`src/rtl/alaw_pkg.sv`:
```
// -----------------------------------------------------------------------------
// alaw_pkg
// Shared constants, sample types and helpers for the A-law expander scheduler.
//   ALAW_CW / ALAW_EW : compressed / expanded sample widths
//   alaw_comp_t       : one compressed sample
//   alaw_exp_t        : one expanded sample
//   ch_w(n)           : bits needed to name one of n channels (never below 1)
// -----------------------------------------------------------------------------
package alaw_pkg;

  localparam int ALAW_CW = 15;
  localparam int ALAW_EW = 24;

  typedef logic [ALAW_CW-1:0] alaw_comp_t;
  typedef logic [ALAW_EW-1:0] alaw_exp_t;

  function automatic int ch_w(input int n);
    return (n > 2) ? $clog2(n) : 1;
  endfunction

endpackage

```
`src/rtl/alaw_expand_sched_if.sv`:
```
// -----------------------------------------------------------------------------
// alaw_expand_sched_if
// Requester and result handshakes of the expander scheduler.
//   req_valid[NUM_CH]      requester -> scheduler, per-channel valid
//   req_data[NUM_CH*CW]    requester -> scheduler, channel i at [i*CW +: CW]
//   req_ready[NUM_CH]      scheduler -> requester, one-hot grant
//   res_valid/res_data/res_ch  scheduler -> consumer, FIFO head
//   res_ready              consumer -> scheduler
// Modports: master = requester/consumer side, slave = scheduler side.
// -----------------------------------------------------------------------------
interface alaw_expand_sched_if
  import alaw_pkg::*;
#(
  parameter int NUM_CH = 4,
  parameter int CW     = ALAW_CW,
  parameter int EW     = ALAW_EW
) ();

  logic [NUM_CH-1:0]       req_valid;
  logic [NUM_CH*CW-1:0]    req_data;
  logic [NUM_CH-1:0]       req_ready;
  logic                    res_valid;
  logic [EW-1:0]           res_data;
  logic [ch_w(NUM_CH)-1:0] res_ch;
  logic                    res_ready;

  modport master (
    output req_valid, req_data, res_ready,
    input  req_ready, res_valid, res_data, res_ch
  );

  modport slave (
    input  req_valid, req_data, res_ready,
    output req_ready, res_valid, res_data, res_ch
  );

endinterface

```
`src/rtl/alaw_sched_fifo.sv`:
```
// -----------------------------------------------------------------------------
// alaw_sched_fifo
// Small synchronous FIFO holding {ch, data} results. The head comes straight
// from storage flops, so rd_data/rd_valid have no combinational input path.
//   clk, rst_n        clock, asynchronous active-low reset
//   wr_en, wr_data    push (ignored when full and not popping)
//   rd_en             pop (ignored when empty)
//   rd_valid, rd_data head entry
//   count             current occupancy
// -----------------------------------------------------------------------------
module alaw_sched_fifo #(
  parameter int DEPTH = 3,
  parameter int W     = 8
) (
  input  logic                       clk,
  input  logic                       rst_n,
  input  logic                       wr_en,
  input  logic [W-1:0]               wr_data,
  input  logic                       rd_en,
  output logic                       rd_valid,
  output logic [W-1:0]               rd_data,
  output logic [$clog2(DEPTH+1)-1:0] count
);

  localparam int AW   = (DEPTH > 1) ? $clog2(DEPTH) : 1;
  localparam int CNTW = $clog2(DEPTH + 1);

  logic [W-1:0]     mem_reg [DEPTH];
  logic [AW-1:0]    wr_ptr_reg;
  logic [AW-1:0]    rd_ptr_reg;
  logic [CNTW-1:0]  count_reg;
  logic             do_wr;
  logic             do_rd;
  logic [DEPTH-1:0] wr_sel;

  assign do_rd = rd_en && (count_reg != '0);
  // A pop frees the slot in the same edge, so full-with-pop still accepts.
  assign do_wr = wr_en && ((count_reg != CNTW'(DEPTH)) || do_rd);

  for (genvar gi = 0; gi < DEPTH; gi++) begin : g_wsel
    assign wr_sel[gi] = do_wr && (wr_ptr_reg == AW'(gi));
  end

  // Depth need not be a power of two, so pointers wrap explicitly.
  function automatic logic [AW-1:0] ptr_inc(input logic [AW-1:0] p);
    return (p == AW'(DEPTH - 1)) ? '0 : p + 1'b1;
  endfunction

  always_ff @(posedge clk or negedge rst_n) begin
    if (!rst_n) begin
      for (int i = 0; i < DEPTH; i++) mem_reg[i] <= '0;
      wr_ptr_reg <= '0;
      rd_ptr_reg <= '0;
      count_reg  <= '0;
    end else begin
      for (int i = 0; i < DEPTH; i++) begin
        if (wr_sel[i]) mem_reg[i] <= wr_data;
      end
      if (do_wr) wr_ptr_reg <= ptr_inc(wr_ptr_reg);
      if (do_rd) rd_ptr_reg <= ptr_inc(rd_ptr_reg);
      count_reg <= count_reg + CNTW'(do_wr) - CNTW'(do_rd);
    end
  end

  assign rd_valid = (count_reg != '0);
  assign rd_data  = mem_reg[rd_ptr_reg];
  assign count    = count_reg;

endmodule

```
`src/rtl/alaw_expand_sched.sv`:
```
// -----------------------------------------------------------------------------
// alaw_expand_sched
// Round-robin scheduler sharing one A-law expander between NUM_CH requesters.
// The granted sample is registered onto exp_compressed, its channel tag rides
// a EXP_LAT+1 deep tag pipe, and the expander result is captured into a
// channel-tagged output FIFO. Credit (tags in flight + FIFO occupancy) is
// bounded by FIFO_DEPTH so the FIFO can never overflow under backpressure.
// Ports:
//   clk, rst_n      clock, asynchronous active-low reset
//   bus (slave)     req_valid/req_data/req_ready, res_valid/res_data/res_ch/res_ready
//   exp_compressed  registered expander input
//   exp_expanded    expander output, valid EXP_LAT edges after its input
//   stall_cnt, grant_cnt  only with ALAW_SCHED_STATS_EN defined: saturating
//                   counts of credit-stalled cycles and of grants
// -----------------------------------------------------------------------------
module alaw_expand_sched
  import alaw_pkg::*;
#(
  parameter int NUM_CH     = 4,
  parameter int CW         = ALAW_CW,
  parameter int EW         = ALAW_EW,
  parameter int EXP_LAT    = 1,
  parameter int FIFO_DEPTH = EXP_LAT + 2
) (
  input  logic               clk,
  input  logic               rst_n,
  alaw_expand_sched_if.slave bus,
  output logic [CW-1:0]      exp_compressed,
  input  logic [EW-1:0]      exp_expanded
`ifdef ALAW_SCHED_STATS_EN
  ,
  output logic [15:0]        stall_cnt,
  output logic [15:0]        grant_cnt
`endif
);

  localparam int CHW = ch_w(NUM_CH);
  localparam int CRW = $clog2(FIFO_DEPTH + 1);

  typedef struct packed {
    logic           valid;
    logic [CHW-1:0] ch;
  } tag_t;

  logic [CHW-1:0]       ptr_reg;
  logic [CRW-1:0]       credit_reg;
  logic [CW-1:0]        exp_comp_reg;
  tag_t [EXP_LAT:0]     tag_pipe_reg;

  logic                 pop;
  logic                 credit_ok;
  logic                 grant;
  logic [CHW-1:0]       winner;
  logic [NUM_CH-1:0]    grant_vec;
  logic [CRW-1:0]       fifo_count;

  assign pop = bus.res_valid && bus.res_ready;
  // Gating with rst_n keeps req_ready low for the whole reset window.
  assign credit_ok = rst_n && ((credit_reg - CRW'(pop)) < CRW'(FIFO_DEPTH));

  // First valid channel at or after the pointer, wrapping.
  always_comb begin
    grant     = 1'b0;
    winner    = '0;
    grant_vec = '0;
    for (int off = 0; off < NUM_CH; off++) begin
      if (credit_ok && !grant && bus.req_valid[(int'(ptr_reg) + off) % NUM_CH]) begin
        grant  = 1'b1;
        winner = CHW'((int'(ptr_reg) + off) % NUM_CH);
      end
    end
    if (grant) grant_vec[winner] = 1'b1;
  end

  assign bus.req_ready = grant_vec;

  always_ff @(posedge clk or negedge rst_n) begin
    if (!rst_n) begin
      ptr_reg      <= '0;
      credit_reg   <= '0;
      exp_comp_reg <= '0;
      tag_pipe_reg <= '0;
    end else begin
      if (grant) begin
        exp_comp_reg <= bus.req_data[int'(winner)*CW +: CW];
        ptr_reg      <= (winner == CHW'(NUM_CH - 1)) ? '0 : winner + 1'b1;
      end
      // Idle cycles push an invalid tag so stage EXP_LAT lines up with the
      // expander output for every issue slot.
      tag_pipe_reg <= {tag_pipe_reg[EXP_LAT-1:0], tag_t'{valid: grant, ch: winner}};
      credit_reg   <= credit_reg + CRW'(grant) - CRW'(pop);
    end
  end

  assign exp_compressed = exp_comp_reg;

  alaw_sched_fifo #(
    .DEPTH (FIFO_DEPTH),
    .W     (CHW + EW)
  ) u_fifo (
    .clk      (clk),
    .rst_n    (rst_n),
    .wr_en    (tag_pipe_reg[EXP_LAT].valid),
    .wr_data  ({tag_pipe_reg[EXP_LAT].ch, exp_expanded}),
    .rd_en    (bus.res_ready),
    .rd_valid (bus.res_valid),
    .rd_data  ({bus.res_ch, bus.res_data}),
    .count    (fifo_count)
  );

  // Credit counts FIFO entries plus in-flight tags, so it bounds occupancy.
  assert property (@(posedge clk) disable iff (!rst_n) fifo_count <= credit_reg);

`ifdef ALAW_SCHED_STATS_EN
  logic [15:0] stall_cnt_reg;
  logic [15:0] grant_cnt_reg;

  always_ff @(posedge clk or negedge rst_n) begin
    if (!rst_n) begin
      stall_cnt_reg <= '0;
      grant_cnt_reg <= '0;
    end else begin
      // With credit available some valid channel always wins, so a stall
      // is exactly "someone asks, credit says no".
      if ((|bus.req_valid) && !credit_ok && (stall_cnt_reg != 16'hFFFF))
        stall_cnt_reg <= stall_cnt_reg + 16'd1;
      if (grant && (grant_cnt_reg != 16'hFFFF))
        grant_cnt_reg <= grant_cnt_reg + 16'd1;
    end
  end

  assign stall_cnt = stall_cnt_reg;
  assign grant_cnt = grant_cnt_reg;
`endif

endmodule

```
`src/flat_wrapper.sv`:
```
// flat-port wrapper written by rule: the top's interface ports become plain ports
module alaw_expand_sched_flat import alaw_pkg::*;
#(
  parameter int NUM_CH     = 4,
  parameter int CW         = ALAW_CW,
  parameter int EW         = ALAW_EW,
  parameter int EXP_LAT    = 1,
  parameter int FIFO_DEPTH = EXP_LAT + 2
)
  (clk, rst_n, exp_compressed, exp_expanded, bus_req_valid, bus_req_data, bus_res_ready, bus_req_ready, bus_res_valid, bus_res_data, bus_res_ch);
  alaw_expand_sched_if #(.NUM_CH(NUM_CH), .CW(CW), .EW(EW)) bus_i ();
  input  logic clk;
  input  logic rst_n;
  output logic [CW-1:0] exp_compressed;
  input  logic [EW-1:0] exp_expanded;
  input wire logic [$bits(bus_i.req_valid)-1:0] bus_req_valid;
  input wire logic [$bits(bus_i.req_data)-1:0] bus_req_data;
  input wire logic [$bits(bus_i.res_ready)-1:0] bus_res_ready;
  output wire logic [$bits(bus_i.req_ready)-1:0] bus_req_ready;
  output wire logic [$bits(bus_i.res_valid)-1:0] bus_res_valid;
  output wire logic [$bits(bus_i.res_data)-1:0] bus_res_data;
  output wire logic [$bits(bus_i.res_ch)-1:0] bus_res_ch;
  assign bus_i.req_valid = bus_req_valid;
  assign bus_i.req_data = bus_req_data;
  assign bus_i.res_ready = bus_res_ready;
  assign bus_req_ready = bus_i.req_ready;
  assign bus_res_valid = bus_i.res_valid;
  assign bus_res_data = bus_i.res_data;
  assign bus_res_ch = bus_i.res_ch;
  alaw_expand_sched #(.NUM_CH(NUM_CH), .CW(CW), .EW(EW), .EXP_LAT(EXP_LAT), .FIFO_DEPTH(FIFO_DEPTH)) u_core (.clk(clk), .rst_n(rst_n), .bus(bus_i), .exp_compressed(exp_compressed), .exp_expanded(exp_expanded));
endmodule
```
`config.mk`:
```
export PLATFORM = ihp-sg13g2
export DESIGN_NAME = alaw_expand_sched_flat
export DESIGN_NICKNAME = d
export VERILOG_FILES = /design/src/rtl/alaw_pkg.sv /design/src/rtl/alaw_expand_sched_if.sv /design/src/rtl/alaw_sched_fifo.sv /design/src/rtl/alaw_expand_sched.sv /design/src/flat_wrapper.sv
export SDC_FILE = /design/constraint.sdc
export NUM_CORES = 1
export LEC_CHECK = 0
export BUFFER_PORTS_ARGS = -buffer_cell sg13g2_buf_2
export CORE_UTILIZATION = 36
export DETAILED_ROUTE_END_ITERATION = 8
export MAX_ROUTING_LAYER = Metal4
export PLACE_DENSITY = 0.66
export SLEW_MARGIN = 25
export SYNTH_ARGS = -nofsm -noshare
export SYNTH_HDL_FRONTEND = slang
export SYNTH_SLANG_ARGS = --single-unit
```
`constraint.sdc`:
```
create_clock -name clk -period 1.55 [get_ports clk]
set_input_delay 0.31 -clock clk [delete_from_list [all_inputs] [get_ports clk]]
set_output_delay 0.31 -clock clk [all_outputs]
set_load 0.01 [all_outputs]
```
After elaboration in Yosys (flattened, before gate mapping). Cells that the tools add are included.

Bits in registers: 109. Input bits: 91.

Add/sub/neg operators: 11. Multipliers: 1. Magnitude comparators: 8. Eq/ne operators: 5. Shifts and indexed selects: 1. Multiplexer cells: 28. Bitwise gates (word level): 4. Reductions and logical operators: 23.

Operators with widths (number): $shiftx 60x32->15 (1); $bmux 26 s2 (1); $mux 26 (2); $logic_and 1x1->1 (14); $mux 2 (7); $lt 3x4->1 const B (3); $mux 1 (12); $add 2x1->2 const B (4); $bmux 1 s2 (4); $eq 2x2->1 const B (3); $lt 2x3->1 const B (2); $mul 2x4->6 const B (1); $reduce_or 2->1 (3); $sub 2x1->2 (3); $add 2x1->2 (2); $add 2x2->2 const B (2); $mux 4 (1); $and 1x1->1 const A (3); $ge 3x3->1 const B (1); $logic_not 1->1 (3); $not 2->3 (1); $demux 1 s2 (1); $eq 2x1->1 const B (1); $ge 2x1->1 const B (1); 5 further kinds (5).

Longest topological paths before layout. Gate-level depths: netlist (run 1).

Word-level depth: 24. Gate-level depth with buffers: 10. Depth with buffers taken out: 6.

Modules after synthesis. From an unflattened synthesis (run 1), not the netlist that was laid out.

Cell total of the unflattened synthesis: 489. Area, all modules: 9953.8 um2.

Modules (own cells, without submodules): alaw_sched_fifo (times used 1, cells an instance 314, area an instance 7134.2 um2, sequential area each 4115.1 um2); alaw_expand_sched (times used 1, cells an instance 175, area an instance 2819.5 um2, sequential area each 1224.7 um2).

Worst setup path before layout (run 1). OpenSTA, ideal clock, no wires.

Path type: input -> output. From: in bus_req_valid[0]. To: out bus_req_ready[3]. Arrival time: 1.139 ns. Data required time: 1.240 ns. Slack: 0.101 ns. Stages: 7. Cells stage by stage: mux2_1 > a221oi_1 > buf_2 > buf_4 > and2_1 > buf_1 > and2_1.

Cells in the longest elaborated chain, start to end: 21. Elaborated cells between the ends (all ways): 35. Classes of those cells: 2 x order compare; 22 x mux; 11 x reduce/logical.

Ends and longest elaborated chain: start: declaration (RTL line flat_wrapper.sv:16) `input wire logic [$bits(bus_i.req_valid)-1:0] bus_req_valid;`; $bmux 1 s2 (RTL line alaw_expand_sched.sv:67) `if (credit_ok && !grant && bus.req_valid[(int'(ptr_reg) + off) % NUM_CH]) begin`; $mux 1 (not written as such) (RTL line alaw_expand_sched.sv:67); $logic_and 1x1->1 (RTL line alaw_expand_sched.sv:67); $mux 1 (RTL line alaw_expand_sched.sv:67); $logic_not 1->1 (RTL line alaw_expand_sched.sv:67); $logic_and 1x1->1 (2 in a row) (RTL line alaw_expand_sched.sv:67); $mux 1 (RTL line alaw_expand_sched.sv:67); $logic_not 1->1 (RTL line alaw_expand_sched.sv:67); [... 4 more ...]; $logic_and 1x1->1 (2 in a row) (RTL line alaw_expand_sched.sv:67); $mux 2 (*) (RTL line alaw_expand_sched.sv:67); named net u_core.winner[0] (RTL line alaw_expand_sched.sv:53) `logic [CHW-1:0] winner;`; $lt 2x3->1 (not written as such) or $ge 2x1->1 (tied branches) (RTL line alaw_expand_sched.sv:72) `if (grant) grant_vec[winner] = 1'b1;`; $logic_and 1x1->1 (not written as such) (RTL line alaw_expand_sched.sv:72); $mux 1 (not written as such) (RTL line alaw_expand_sched.sv:72); $demux 1 s2 (*) (RTL line alaw_expand_sched.sv:72); $mux 4 (*) (RTL line alaw_expand_sched.sv:72); end: declaration (RTL line flat_wrapper.sv:19) `output wire logic [$bits(bus_i.req_ready)-1:0] bus_req_ready;`.

The timed path passes the listed nets; every way through them passes the cells marked *. The select of a mux whose other input is x is not followed.

Worst setup path after layout (run 1).
From: reg u_core.u_fifo.count_reg[1], in the netlist u_core.u_fifo.count[1]. To: out bus_req_ready[3].

Cells in the longest elaborated chain, start to end: 24. Elaborated cells between the ends (all ways): 29. Classes of those cells: 1 x add/sub; 3 x order compare; 11 x mux; 14 x reduce/logical.

Ends and longest elaborated chain: start: declaration (RTL line alaw_sched_fifo.sv:31) `logic [CNTW-1:0] count_reg;`; start signal: assignment (RTL line alaw_sched_fifo.sv:61) `count_reg <= count_reg + CNTW'(do_wr) - CNTW'(do_rd);`; $reduce_bool 2->1 (*) (RTL line alaw_sched_fifo.sv:65) `assign rd_valid = (count_reg != '0);`; $logic_and 1x1->1 (*) (RTL line alaw_expand_sched.sv:57) `assign pop = bus.res_valid && bus.res_ready;`; $sub 2x1->2 (*) (RTL line alaw_expand_sched.sv:59) `assign credit_ok = rst_n && ((credit_reg - CRW'(pop)) < CRW'(FIFO_DEPTH));`; $lt 2x2->1 (*) (RTL line alaw_expand_sched.sv:59); $logic_and 1x1->1 (*) (RTL line alaw_expand_sched.sv:59); $logic_and 1x1->1 (RTL line alaw_expand_sched.sv:67); $mux 1 (RTL line alaw_expand_sched.sv:67); $logic_not 1->1 (RTL line alaw_expand_sched.sv:67); [... 8 more ...]; $logic_and 1x1->1 (2 in a row) (RTL line alaw_expand_sched.sv:67); $mux 2 (*) (RTL line alaw_expand_sched.sv:67); named net u_core.winner[1] (RTL line alaw_expand_sched.sv:53); $lt 2x3->1 (not written as such) or $ge 2x1->1 (tied branches) (RTL line alaw_expand_sched.sv:72); $logic_and 1x1->1 (not written as such) (RTL line alaw_expand_sched.sv:72); $mux 1 (not written as such) (RTL line alaw_expand_sched.sv:72); $demux 1 s2 (*) (RTL line alaw_expand_sched.sv:72); $mux 4 (*) (RTL line alaw_expand_sched.sv:72).

The timed path passes the listed nets; every way through them passes the cells marked *.

==> results.txt, run 1 <==
The final routed wirelength across all metal layers is 20,200 um. The hold violation total from the final report came to 0. After routing the design area is 12,000 sq um.

The global placement routability congestion is 0.809. The count of antenna diodes in the layout is 0. The clock reaches the later pin of the worst-skew pair after 0.31 ns. The post-route fraction of the period consumed by the critical path came out at 104%.

Dividing the synthesized area by the synthesized cell count gives 19.7 sq um. The total clock sinks is 109. The leakage power is 951 nW.

The worst slew slack as a fraction of its limit is 90.2%. By instance count, the leading cell after synthesis is dfrbpq_1. The count of different cell masters after synthesis came out at 26. The post-detailed-route wirelength per cell came out at 29.0 um. The die span in x came out at 198 um. The layout overhead on the synthesized area came out at 25.2%. The post-layout minimum cycle time came out at 1.61 ns. The worst setup path is launched from a flop. The number of synthesis warnings came out at 1. Across the run, the number of max-cap violations was 0. The required time of the critical path came out at 1.24 ns. The synthesized netlist occupies a cell area of 9610 sq um.

The share of cells above drive strength 1 is 27.4%. The final reports fail on fanout limit, setup timing. The sum of routed wire segments on Metal2 came out at 9770 um. The number of max-fanout violations in the final report is 1. The type of the tightest min-delay check is reg -> reg.

The flow ran to the end, but the final reports show violations. The flip-flop count of the largest register, all copies and words added is 78. The post-layout total power is 12.3 mW. The final worst clock skew came out at 0.0127 ns. By count the netlist is led by 109 x dfrbpq_1, 95 x mux2_1, 66 x o21ai_1. Data on the critical path arrives at its endpoint at 1.30 ns.

The main flop type after synthesis is dfrbpq_1. In this run the clock root is driven by a buf_8. The area fraction of the dominant cell type after synthesis is 55.6%. The transition time at the pin with the least slew margin is 0.247 ns. The power per standard cell area came out at 1020 nW/um^2. The number of antenna violations at the first check in global routing is 0. The via count of the first global-routing pass is 4,623. The number of buffer cells added on primary ports is 136. TritonCTS built the clock tree.

The accumulated negative setup slack came out at -0.235 ns. The detail-routed via count per cell came out at 6.04. After floorplanning, the core was divided into 42 placement rows. The top achievable clock speed came out at 620 MHz.

The critical path in this run is classified as reg -> out. The well-tap cell count is 0. The most area-hungry cell type in the Yosys netlist is dfrbpq_1.

The Metal4 layer wire length in the routed design came out at 331 um. Counting flops and latches in the post-synthesis netlist gives 109. Once detail routing completed, the nets flagged for antenna violations numbered 0. The pre-antenna-repair detailed-routing pass consisted of 4 iterations. The post-synth net total is 579.

The total global routing overflow is 0. The number of DRC markers in iteration 0 came out at 168. For this configuration, the core starts out at a cell density of 37.2%.

The sequential share of the synthesized area is 55.6%. Setup repair after global routing could not meet its margin everywhere. The worst IR drop on VDD is 11,300 uV. The final net count is 787. The die covers 39,400 sq um. Sorting the synthesized cells by area gives the leading types as dfrbpq_1 56%, mux2_1 18%, o21ai_1 6.2%, nand2_1 3.5%, nor2b_1 3.0%. The die is 198 um tall. The gate count after technology mapping came out at 488. The number of top-level design ports came out at 137. The detailed-routed wire length on Metal3 came out at 10,100 um. The count of H-tree levels built during CTS came out at 4. The region available for standard cell placement spans 25,800 sq um. Along the worst path, the maximum fanout reaches 3. The post-detailed-route DRC marker count is 0.

The number of fill cells in the layout is 1,491. Setup violations remaining at the end of the flow were counted as 4. Buffers inserted during clock tree synthesis total 17. The number of pins exceeding their max-slew limit in the final report is 0.

The number of buffers added to fix hold violations after cts came out at 0. Clock-pin slew was measured on the worst setup and hold paths at 0.03 ns. The global-route wire length before repair is 31,100 um.

The pin count of the biggest net entering global routing came out at 17. The overall via count from detail_route came out at 4,207. The area after detailed placement came out at 11,000 sq um. After layout, the worst setup slack is -0.0642 ns. The clock passes through at most 2 buffers. The worst hold margin is 0.193 ns. After legalization and detailed placement, the total HPWL measured 15,600 um. The total routing usage reported by global routing came out at 9.55%. The worst setup path is captured at a primary output.
what timing repair did:
item | in CTS | in global routing
pin swaps | 6 | 12
endpoints found under the hold margin | 0 | 0
resized for setup | 13 | 16
endpoints found under the setup margin | 19 | 44
setup buffers | 12 | 18
critical path: stages, from the launching register on:
cell and delay, ns:
dfrbpq_2 0.18, o21ai_1 0.13, mux2_1 0.16, nand3_1 0.14, or2_1 0.16, inv_2 0.05
and2_1 0.09, buf_2 0.09
per-stage QoR:
| step | setup slack (ns) | cells | util (%) |
|---|---|---|---|
| finish | -0.0642 | 697 | 46.6 |
| global route | -0.150 | 697 | 46.6 |
| CTS | -0.0657 | 682 | 45.9 |
| detailed placement | 0.0430 | 650 | 42.4 |
| global placement | 0.0703 | 650 | 42.4 |
| floorplan | 0.101 | 488 | - |
cells in the final DEF (no fill, tap or decap), types with 2 or more instances in the layout:
cell and count:
nor3_2 2, nor4_1 2, xnor2_1 3, dfrbpq_1 105
a221oi_1 4, mux2_1 95, a22oi_1 2, buf_8 5
and2_2 2, buf_16 16, a21oi_1 29, nor3_1 5
dfrbpq_2 4, buf_2 155, nand2_1 47, nor2_1 16
inv_1 8, nor2b_1 31, o21ai_1 66, inv_2 2
nand3_1 4, nand2b_1 6, or2_1 14, buf_1 66
cells by family after synthesis:
kind of cell    Yosys count  synth area share [%]
compound gates          102                  9.93
buf+inv                  44                  4.44
mux                      95                  17.9
flops                   109                  55.6
xor+xnor                  4                 0.604
simple gates            134                  11.5
layout make-up:
| class | count | area (sq um) | share of cell area [%] |
|---|---|---|---|
| multi-input cells | 335 | 3880 | 32.3 |
| flip-flops and latches | 109 | 5350 | 44.4 |
| clock buffers | 17 | 749 | 6.23 |
| repair buffers | 226 | 1990 | 16.6 |
| clock inverters | 3 | 16.3 | 0.136 |
| inverters | 7 | 41.7 | 0.347 |
layer usage:
metal	vias up	global-route usage, %	share of wire (%)
Metal4	0	0.0787	1.6
Metal1	2189	-	-
Metal2	1954	15.6	48
Metal3	64	12.2	50
Metal5	-	-	0
report_power, final:
group	switching, mW	total, mW	internal (mW)
Sequential	0.456	6.14	5.68
Combinational	1.79	3.83	2.03
Clock	0.790	2.34	1.55
Total	3.04	12.3	9.27
worst paths after layout:
check                                                  from  slack (ns)                                     to  cells past startpoint
setup / recovery           u_core.u_fifo.count[1]$_DFF_PN0_       -0.06                       bus_req_ready[3]                      7
hold / removal             u_core.tag_pipe_reg[0]$_DFF_PN0_        0.19       u_core.tag_pipe_reg[3]$_DFF_PN0_                      0
setup reg to reg              u_core.ptr_reg[1]$_DFFE_PN0P_        0.07  u_core.exp_compressed[10]$_DFFE_PN0P_                     11
hold reg to reg            u_core.tag_pipe_reg[0]$_DFF_PN0_        0.19       u_core.tag_pipe_reg[3]$_DFF_PN0_                      0
max in group asynchronous                             rst_n        0.52  u_core.u_fifo.mem_reg[71]$_DFFE_PN0P_                      4
min in group asynchronous                             rst_n        0.40   u_core.u_fifo.mem_reg[8]$_DFFE_PN0P_                      2
No activity file was read; power rests on OpenSTA's default activity.
==> run 2: changes to the inputs <==
Settings changed: CELL_PAD_IN_SITES_DETAIL_PLACEMENT set to 1, CELL_PAD_IN_SITES_GLOBAL_PLACEMENT set to 2, CORE_UTILIZATION 36 to 37, PLACE_DENSITY 0.66 to 0.9.
==> results.txt, run 2 (synthesis results as in run 1) <==
The number of top-level design ports is 137 (unchanged). The total global routing overflow is 0 (unchanged). The data arrival time of the critical path came to 1.34 ns (+0.04 ns). The power per standard cell area is 1020 nW/um^2 (-0.27%). The number of pins exceeding their max-slew limit in the final report is 0 (unchanged). Setup repair after global routing could not meet its margin everywhere. The count of H-tree levels built during CTS came out at 4 (unchanged).

On the critical path the largest part of the delay comes from simple AND/OR/NAND/NOR gates. The clock latency reported for the late side of the worst-skew pair came out at 0.30 ns (about the same). The clock input transition at the sequential cells of the worst setup and hold paths is 0.03 ns (about the same). The cell depth of the worst min-delay path is 0 (unchanged). Leaving out fill and tap cells, the most frequent cell in the layout is buf_2.

The worst slew slack as a fraction of its limit came out at 84.0% (-6.2 points). The height of the die came out at 196 um (-1.1%). The residual antenna-violating net count after detailed routing is 0 (unchanged). The biggest cell delay along the critical path is 0.18 ns (about the same). The startpoint identified for the worst register-to-register timing path is u_core.u_fifo.count[0]$_DFF_PN0_.

The number of stages on the worst setup path was 7 (unchanged). The worst path setup slack after routing was -0.0969 ns (-0.0327 ns). The post-route fraction of the period consumed by the critical path came out at 106% (+2.1 points). The post-detailed-route wirelength per cell is 30.6 um (+5.5%). The run finished, with violations left.

The maximum fanout along the worst path came to 4 (+1). The top achievable clock speed is 607 MHz (-2.0%). The final net count came out at 793 (+0.76%). The share of cells above drive strength 1 is 28.0% (+0.62 points). The flop-to-flop setup slack is 0.07 ns (about the same).

The worst hold path begins at u_core.tag_pipe_reg[0]$_DFF_PN0_. The CTS tree is built. The number of core rows came out at 42 (unchanged). The flip-flop count of the largest register, all copies and words added is 78 (unchanged). The detail-routed via count per cell came out at 6.01 (-0.41%). The pin count of the biggest net entering global routing was 17 (unchanged).

The number of DRC markers in iteration 0 is 193 (+15%). The number of fill cells in the layout came to 1,704 (+14%). The final routed wirelength across all metal layers came out at 21,500 um (+6.4%). The worst hold path terminates at u_core.tag_pipe_reg[3]$_DFF_PN0_. The path class of the tightest hold or removal check is reg -> reg. The leakage power came out at 859 nW (-9.7%). The final core utilization came to 47.6% (+0.99 points). In the layout the commonest cells are 153 x buf_2, 104 x dfrbpq_1, 95 x mux2_1, 67 x buf_1, 66 x o21ai_1. Traced cell by cell, the critical path runs through o21ai_1, mux2_1, nand3_1, or2_1, inv_2, and2_1, buf_2. In this run the clock root is driven by a buf_8. The transition time at the pin with the least slew margin is 0.402 ns (+0.155 ns).

The total routing usage reported by global routing came out at 10.4% (+0.87 points). The layout overhead on the synthesized area came out at 26.4%. STA classifies the critical path endpoint as a primary output. The final worst clock skew is 0.00420 ns (-0.00845 ns). The count of cells along the worst register-to-register path came out at 10 (-1). The die span in x came to 196 um (-1.1%). The area inside the core boundary is 25,500 sq um (-1.2%).

The overall via count from detail_route is 4,226 (+0.45%). The number of buffers on the longest clock path came to 2 (unchanged). The final reports fail on fanout limit, setup timing. The global-route wire length before repair is 33,400 um (+7.4%). The via count of the first global-routing pass is 4,879 (+5.5%).

The sequential cell area was 5350 sq um (about the same). The number of antenna violations at the first check in global routing came out at 0 (unchanged). The number of max-cap violations was 0 (unchanged).

The well-tap cell count is 0 (unchanged). The number of buffer cells added on primary ports came out at 136 (unchanged). The hold violation total from the final report came to 0 (unchanged). The global placement routability congestion came out at 0.787 (-2.7%). The worst setup path is of the reg -> out kind.

The count of antenna diodes in the layout came out at 0 (unchanged). The number of buffers created by CTS was 17 (unchanged). The count of TritonRoute iterations in the first routing pass is 4 (unchanged). The required time of the critical path came to 1.24 ns (about the same). The buffers plus inverters on the worst setup path is 2 (unchanged). The launching element type of the critical path is a flop. The multi-input logic area was 3870 sq um (-0.33%). The number of endpoints failing setup at the final stage is 4 (unchanged).

The minimum setup slack after placement is 0.0404 ns (-0.00254 ns). The number of max-fanout violations in the final report is 1 (unchanged). The half-perimeter wire length after placement came out at 16,500 um (+5.8%).

The post-layout minimum cycle time came to 1.65 ns (+0.0327 ns). The worst IR drop on VDD came out at 9280 uV (-18%). In this run the critical register-to-register path is captured at u_core.exp_compressed[10]$_DFFE_PN0P_. The standard cell with the maximum stage delay on the critical path is dfrbpq_2. The post-detailed-route DRC marker count is 0 (unchanged). The total clock sinks is 109 (unchanged). The floorplan die area came out at 38,500 sq um (-2.2%).

The effective utilization at floorplan is 37.6% (+0.44 points).
-- run 2: area by class of cell --
| class | instances | area share, % |
|---|---|---|
| flip-flops and latches | 109 | 44.1 |
| multi-input cells | 335 | 31.9 |
| repair buffers | 232 | 17.4 |
| clock buffers | 17 | 6.17 |
| inverters | 7 | 0.374 |
| clock inverters | 3 | 0.134 |
-- run 2: power breakdown --
group / total [mW] / internal (mW) / switching, mW
sequential: 6.16 / 5.69 / 0.473
combinational: 3.90 / 2.07 / 1.83
clock: 2.33 / 1.55 / 0.780
total: 12.4 / 9.31 / 3.08
-- run 2: repair_timing --
action,CTS,global route
pin swaps,4,5
setup buffers,26,27
setup endpoints to repair,27,47
gates resized for setup,18,19
hold buffers,0,0
-- run 2: per-layer routing --
| layer | part of all wire [%] | track usage [%] | wire length, um |
|---|---|---|---|
| Metal5 | 0 | - | 0 |
| Metal4 | 0.78 | 0.0115 | 168 |
| Metal3 | 47 | 12.6 | 10100 |
| Metal2 | 52 | 18.0 | 11200 |
-- run 2: worst max path at each step --
stage	from	endpoint	slack [ns]
after floorplan	bus_req_valid[0]	bus_req_ready[3]	0.10
after global placement	bus_req_valid[2]	bus_req_ready[3]	0.07
after detailed placement	bus_res_ready	bus_req_ready[3]	0.04
after CTS	u_core.u_fifo.count[1]$_DFF_PN0_	bus_req_ready[3]	-0.1
after global routing	u_core.u_fifo.count[1]$_DFF_PN0_	bus_req_ready[3]	-0.21
final	u_core.u_fifo.count[0]$_DFF_PN0_	bus_req_ready[3]	-0.1
-- run 2: metrics by stage --
stage	instance area (sq um)	cells	power, mW	setup TNS, ns	hold WS (ns)
global route	12100	703	13.1	-0.825	0.188
detailed placement	11000	654	9.88	0	0.185
finish	12100	703	12.4	-0.308	0.193
global placement	11000	654	9.72	0	0.187
CTS	12000	700	12.4	-0.264	0.191
floorplan	9610	488	8.47	0	0.184
